## src/rtl/mc_dump_pkg.sv

```systemverilog
// mc_dump_pkg: sequencer states, client read codes and stream space encodings
package mc_dump_pkg;
  typedef enum logic [2:0] {S_IDLE, S_WAIT_CPU, S_ISSUE, S_CAPT, S_PRESENT, S_DONE} state_e;
  localparam logic [1:0] CRIM_RD = 2'h3;
  localparam logic [1:0] CRDM_RD = 2'h1;
  localparam logic [1:0] CR_IDLE = 2'h0;
  localparam logic SPACE_INS = 1'b0;
  localparam logic SPACE_MEM = 1'b1;
endpackage

```

## src/rtl/mc_dump_addr_gen.sv

```systemverilog
// mc_dump_addr_gen: base + idx*stride word address with a last-word flag
module mc_dump_addr_gen #(
  parameter int ADDR_W = 32,
  parameter logic [ADDR_W-1:0] BASE = '0,
  parameter int STRIDE = 1,
  parameter int WORDS = 1
) (
  input  logic              clk,
  input  logic              rst,
  input  logic              clr,
  input  logic              adv,
  output logic [ADDR_W-1:0] addr,
  output logic              last
);
  logic [31:0] idx_q, idx_d;
  always_comb idx_d = clr ? '0 : adv ? idx_q + 32'd1 : idx_q;
  always_ff @(posedge clk or posedge rst)
    if (rst) idx_q <= '0;
    else idx_q <= idx_d;
  assign addr = BASE + ADDR_W'(idx_q) * ADDR_W'(STRIDE);
  assign last = idx_q == 32'(WORDS - 1);
endmodule

```

## src/rtl/mc_client_dump_sequencer.sv

```systemverilog
// mc_client_dump_sequencer: sweeps instruction then data memory onto a valid/ready dump stream.
// MC_DUMP_CHECKSUM_EN adds DumpSum, the running sum of accepted DumpData.
module mc_client_dump_sequencer
  import mc_dump_pkg::*;
#(
  parameter int ADDR_W = 32,
  parameter int DATA_W = 32,
  parameter logic [ADDR_W-1:0] INS_BASE = 32'h0,
  parameter int INS_WORDS = 25,
  parameter int INS_STRIDE = 4,
  parameter logic [ADDR_W-1:0] MEM_BASE = 32'h8000,
  parameter int MEM_WORDS = 32,
  parameter int MEM_STRIDE = 1,
  parameter int RD_LAT = 1
) (
  input  logic              Clk,
  input  logic              Rst,
  input  logic              Go,
  input  logic              Abort,
  input  logic              CPUReady,
  output logic [ADDR_W-1:0] ClientInsAddr,
  output logic [1:0]        CRIM,
  input  logic [DATA_W-1:0] ClientInsRead,
  output logic [ADDR_W-1:0] ClientMemAddr,
  output logic [1:0]        CRDM,
  input  logic [DATA_W-1:0] ClientMemRead,
  output logic              DumpValid,
  input  logic              DumpReady,
  output logic [DATA_W-1:0] DumpData,
  output logic [ADDR_W-1:0] DumpAddr,
  output logic              DumpSpace,
  output logic              DumpLast,
  output logic              Busy,
  output logic              Done
`ifdef MC_DUMP_CHECKSUM_EN
  , output logic [DATA_W-1:0] DumpSum
`endif
);
  localparam logic [2:0] LAT_LOAD = 3'(RD_LAT > 1 ? RD_LAT - 2 : 0);
  localparam bit HAS_INS = INS_WORDS > 0;
  localparam bit HAS_MEM = MEM_WORDS > 0;
  state_e state_q, state_d;
  logic space_q, space_d, last_q, last_d;
  logic [2:0] lat_q, lat_d;
  logic [DATA_W-1:0] data_q, data_d;
  logic [ADDR_W-1:0] addr_q, addr_d, ins_addr, mem_addr;
  logic ins_last, mem_last, hs, go_ok, clr, rd, capt;
  assign go_ok = Go && !Abort && (state_q == S_IDLE || state_q == S_DONE);
  assign hs = state_q == S_PRESENT && DumpReady;
  assign clr = go_ok || Abort;
  assign rd = state_q == S_ISSUE || state_q == S_CAPT;
  assign capt = (state_q == S_ISSUE && RD_LAT == 1) || (state_q == S_CAPT && lat_q == 3'd0);
  mc_dump_addr_gen #(.ADDR_W(ADDR_W), .BASE(INS_BASE), .STRIDE(INS_STRIDE), .WORDS(INS_WORDS)) u_ins (
    .clk(Clk), .rst(Rst), .clr(clr), .adv(hs && space_q == SPACE_INS), .addr(ins_addr), .last(ins_last));
  mc_dump_addr_gen #(.ADDR_W(ADDR_W), .BASE(MEM_BASE), .STRIDE(MEM_STRIDE), .WORDS(MEM_WORDS)) u_mem (
    .clk(Clk), .rst(Rst), .clr(clr), .adv(hs && space_q == SPACE_MEM), .addr(mem_addr), .last(mem_last));
  always_comb begin
    state_d = state_q;
    space_d = space_q;
    lat_d = lat_q;
    data_d = data_q;
    addr_d = addr_q;
    last_d = last_q;
    case (state_q)
      S_IDLE, S_DONE: state_d = go_ok ? S_WAIT_CPU : state_q;
      S_WAIT_CPU: if (CPUReady) begin
        state_d = (HAS_INS || HAS_MEM) ? S_ISSUE : S_DONE;
        space_d = HAS_INS ? SPACE_INS : SPACE_MEM;
      end
      S_ISSUE, S_CAPT: begin
        lat_d = state_q == S_ISSUE ? LAT_LOAD : lat_q - 3'd1;
        state_d = capt ? S_PRESENT : S_CAPT;
        if (capt) begin
          data_d = space_q ? ClientMemRead : ClientInsRead;
          addr_d = space_q ? mem_addr : ins_addr;
          last_d = space_q ? mem_last : ins_last && !HAS_MEM;
        end
      end
      S_PRESENT: if (DumpReady) begin
        state_d = last_q ? S_DONE : S_ISSUE;
        space_d = space_q || ins_last;
      end
      default: state_d = S_IDLE;
    endcase
    if (Abort) state_d = S_IDLE;
  end
  always_ff @(posedge Clk or posedge Rst)
    if (Rst) begin
      state_q <= S_IDLE;
      space_q <= SPACE_INS;
      last_q <= 1'b0;
      lat_q <= '0;
      data_q <= '0;
      addr_q <= '0;
    end else begin
      state_q <= state_d;
      space_q <= space_d;
      last_q <= last_d;
      lat_q <= lat_d;
      data_q <= data_d;
      addr_q <= addr_d;
    end
  assign CRIM = rd && space_q == SPACE_INS ? CRIM_RD : CR_IDLE;
  assign CRDM = rd && space_q == SPACE_MEM ? CRDM_RD : CR_IDLE;
  assign ClientInsAddr = CRIM != CR_IDLE ? ins_addr : '0;
  assign ClientMemAddr = CRDM != CR_IDLE ? mem_addr : '0;
  assign DumpValid = state_q == S_PRESENT;
  assign DumpData = data_q;
  assign DumpAddr = addr_q;
  assign DumpSpace = space_q;
  assign DumpLast = DumpValid && last_q;
  assign Busy = state_q inside {S_WAIT_CPU, S_ISSUE, S_CAPT, S_PRESENT};
  assign Done = state_q == S_DONE;
`ifdef MC_DUMP_CHECKSUM_EN
  logic [DATA_W-1:0] sum_q, sum_d;
  always_comb sum_d = go_ok ? '0 : hs ? sum_q + data_q : sum_q;
  always_ff @(posedge Clk or posedge Rst)
    if (Rst) sum_q <= '0;
    else sum_q <= sum_d;
  assign DumpSum = sum_q;
`endif
endmodule

```

## config.mk

```make
export PLATFORM = ihp-sg13g2
export DESIGN_NAME = mc_client_dump_sequencer
export DESIGN_NICKNAME = d
export VERILOG_FILES = /design/src/rtl/mc_dump_pkg.sv /design/src/rtl/mc_dump_addr_gen.sv /design/src/rtl/mc_client_dump_sequencer.sv
export SDC_FILE = /design/constraint.sdc
export NUM_CORES = 1
export LEC_CHECK = 0
export ABC_AREA = 0
export BUFFER_PORTS_ARGS = -buffer_cell sg13g2_buf_1
export CAP_MARGIN = 15
export CORE_MARGIN = 22
export CORE_UTILIZATION = 55
export CTS_BUF_LIST = sg13g2_buf_8
export CTS_CLUSTER_DIAMETER = 150
export DETAILED_ROUTE_END_ITERATION = 16
export PLACE_DENSITY = 0.82
export SLEW_MARGIN = 20
export SYNTH_ARGS = -nofsm -noshare
export SYNTH_HDL_FRONTEND = slang
export SYNTH_SLANG_ARGS = --single-unit
export TNS_END_PERCENT = 100
```

## constraint.sdc

```tcl
create_clock -name Clk -period 5.5 [get_ports Clk]
set_input_delay 0.55 -clock Clk [delete_from_list [all_inputs] [get_ports Clk]]
set_output_delay 0.55 -clock Clk [all_outputs]
set_load 0.05 [all_outputs]
```

==> flow_summary.json <==
{
  "outcome": "finished with violations",
  "violations": "max-fanout violations",
  "holdBufCountCts": 0,
  "dr.pass1.iters": 4,
  "finalInstanceArea_um2": 16600,
  "maxSlewViolCount": 0,
  "setup-tns-final_ns": 0,
  "fmax_mhz": 380,
  "hold_class": "flip-flop to flip-flop",
  "grt_pass1_wl_um": 50400,
  "grt_max_degree": 17,
  "fin_crit_ns": 2.63,
  "grt_pass1_vias": 7135,
  "io_pins": 207,
  "crit_family": "simple AND/OR/NAND/NOR gates",
  "vias": 7315,
  "gp_congestion": 0.611,
  "dieArea_um2": 42200,
  "antenna_found_initial": 0,
  "globalRoute.totalOverflow": 0,
  "synthTopCellsByArea": "dfrbpq_1 46%, and2_1 6.6%, o21ai_1 6.3%",
  "setup_viol": 0,
  "synth_cells": 935,
  "clkLatencyLatePin_ns": 0.30,
  "coreArea_um2": 25600,
  "tapCellCount": 0,
  "crit_path_end_kind": "primary output",
  "cts-htree-levels": 5,
  "finish.utilization": 0.647,
  "ys.flop_type": "dfrbpq_1",
  "ir_worst_vdd_v": 0.00198,
  "synth_area_per_cell_um2": 15.3,
  "die_h_um": 205,
  "fin_skew_ns": 0.00665,
  "placed_cells_incl_taps": 1115,
  "drc": 0,
  "cp_cell_sequence": "nand4_1 > nor4_2 > nand4_1 > xor2_1 > nor2_1 > buf_1",
  "layout-drive-gt1-share": 0.0478,
  "synth_cell_types": 34,
  "clock_path_buffers": 3,
  "ys_seq_area_frac": 0.464,
  "viasPerCell": 6.24,
  "ys_ff_latch": 136,
  "dpl.hpwl_um": 27100,
  "cts_tree": "done",
  "drtAntennaViolNets": 0,
  "drv_fanout": 1,
  "p_per_area_nw_per_um2": 194,
  "cp_data_arrival_time_ns": 2.08,
  "syn-cell-area_um2": 14300,
  "clkTransAtPathRegs_ns": 0.03,
  "rows": 42,
  "fin_nets": 1236,
  "yosysMostFrequentCell": "dfrbpq_1",
  "post-place-ws_ns": 3.27,
  "cts_buffers": 49,
  "finalHoldViolations": 0,
  "synthTopCellsByCount": "136 x dfrbpq_1, 104 x and2_1, 99 x o21ai_1",
  "antenna_cells": 0,
  "fin_cells": 1172,
  "root_buffer": "buf_8",
  "place_area_um2": 15400,
  "wl_um": 33700,
  "cpPeakStageDelay_ns": 0.46,
  "synth_top_area_frac": 0.464,
  "synth_top_cell_by_area": "dfrbpq_1",
  "worstSetupStartpointType": "flip-flop",
  "critical_path_class": "flip-flop to primary output",
  "cts_setup_buffers": 0,
  "cts_resized": 0,
  "setup_ws_ns": 2.87,
  "syn_to_final_growth_pct": 15.6,
  "p_leak_uw": 0.662,
  "die_x_um": 205,
  "cp_max_fo": 8,
  "drt_iter0_markers": 517,
  "initial_core_util": 0.560,
  "drv_cap": 0,
  "grt_usage": 0.104,
  "slowest_stage": "nand4_1",
  "maxSlewHeadroom": 0.768,
  "yosysWarnings": 1,
  "clock-sinks": 136,
  "path_buf_inv": 1,
  "io_buffers": 203,
  "crit_top_cell": "nand4_1",
  "max_slew.worst_pin.slew_ns": 0.582,
  "crit_required_ns": 4.95,
  "routedWlPerCell_um": 28.8,
  "fin_crit_sh": 0.479,
  "rsz0062_at_grt": "no"
}
[state kept, by name, summed over array words and instances, names as in the netlist]
signal       cells
DumpSpace        1
u_mem.idx_q     32
lat_q            3
last_q           1
state_q          3
DumpData        32
DumpAddr        32
u_ins.idx_q     32
[cell usage in the layout (no fill, tap or decap)]
master,netlist,final
buf_8,10,49
dfrbpq_1,136,136
or4_1,5,5
a21oi_1,82,82
inv_1,24,32
or3_1,23,23
nor4_2,3,3
tielo,1,3
buf_1,78,293
inv_2,1,1
a21o_1,7,7
o21ai_1,99,99
nor2_1,71,71
nand3_1,23,23
xor2_1,34,34
nand4_1,31,31
nand2_1,83,83
mux2_1,9,9
a21oi_2,1,1
nor3_1,14,14
nor4_1,20,20
nor3_2,1,1
xnor2_1,18,18
or2_1,2,2
nor2b_1,2,2
and2_1,104,104
and4_1,8,8
nand3b_1,4,4
a22oi_1,3,3
and3_1,7,7
nand2b_1,3,3
and4_2,1,1
[metrics by stage]
step / power [uW] / hold WS, ns
2_1_floorplan: 2080 / 0.281
3_3_place_gp: 2240 / 0.270
3_5_place_dp: 2250 / 0.276
4_1_cts: 3230 / 0.282
5_1_grt: 3330 / 0.296
6_report: 3220 / 0.279
[worst paths after layout]
kind | from | end | slack [ns] | cells past startpoint
max in group asynchronous | Rst | u_mem.idx_q[1]$_DFFE_PP0P_ | 3.92 | 6
hold reg to reg | DumpAddr[11]$_DFFE_PP0P_ | DumpAddr[11]$_DFFE_PP0P_ | 0.28 | 2
hold / removal | DumpAddr[11]$_DFFE_PP0P_ | DumpAddr[11]$_DFFE_PP0P_ | 0.28 | 2
setup reg to reg | DumpSpace$_DFFE_PP0P_ | u_mem.idx_q[31]$_DFFE_PP0P_ | 3.47 | 9
min in group asynchronous | Rst | DumpData[9]$_DFFE_PP0P_ | 0.54 | 2
setup / recovery | u_mem.idx_q[16]$_DFFE_PP0P_ | ClientMemAddr[30] | 2.87 | 6
[where the power goes]
group	switching, uW	internal (uW)	total (uW)
Combinational	499	150	649
Sequential	48.0	1550	1600
Clock	320	655	975
Total	867	2350	3220
[kinds of logic (layout without fill, tap and decap cells)]
| family | after synthesis | after routing | share of synthesized area |
|---|---|---|---|
| DFF | 136 | 136 | 0.464 |
| and+or+nand+nor | 405 | 405 | 0.260 |
| AOI/OAI and AO/OA | 192 | 192 | 0.124 |
| other | 1 | 3 | 0.000506 |
| buffers and inverters | 140 | 375 | 0.0868 |
| xor gates and xnor gates | 52 | 52 | 0.0526 |
| muxes | 9 | 9 | 0.0114 |
[per-layer routing]
| metal | wire length (um) | global-route usage | vias to the layer above |
|---|---|---|---|
| Metal2 | 16900 | 0.263 | 3357 |
| Metal1 | - | - | 3713 |
| Metal3 | 15400 | 0.163 | 243 |
| Metal5 | 6 | 0 | - |
| Metal4 | 1430 | 0.000632 | 2 |
[worst register-to-register path, stage delays in order, from the launching register on]
cell      delay (ns)
dfrbpq_1        0.20
buf_1           0.17
inv_2           0.15
nor4_2          0.37
nand4_1         0.27
buf_1           0.18
buf_1           0.17
buf_1           0.16
or3_1           0.17
a21oi_1         0.07
[cell type report]
type,instances,area [um2]
Tie cell,3,21.8
Clock buffer,49,1160
Inverter,25,138
Multi-Input combinational cell,658,6430
Fill cell,1282,9030
Clock inverter,8,43.5
Sequential cell,136,6660
Timing Repair Buffer,293,2130
(Power assumes the default switching activity.)
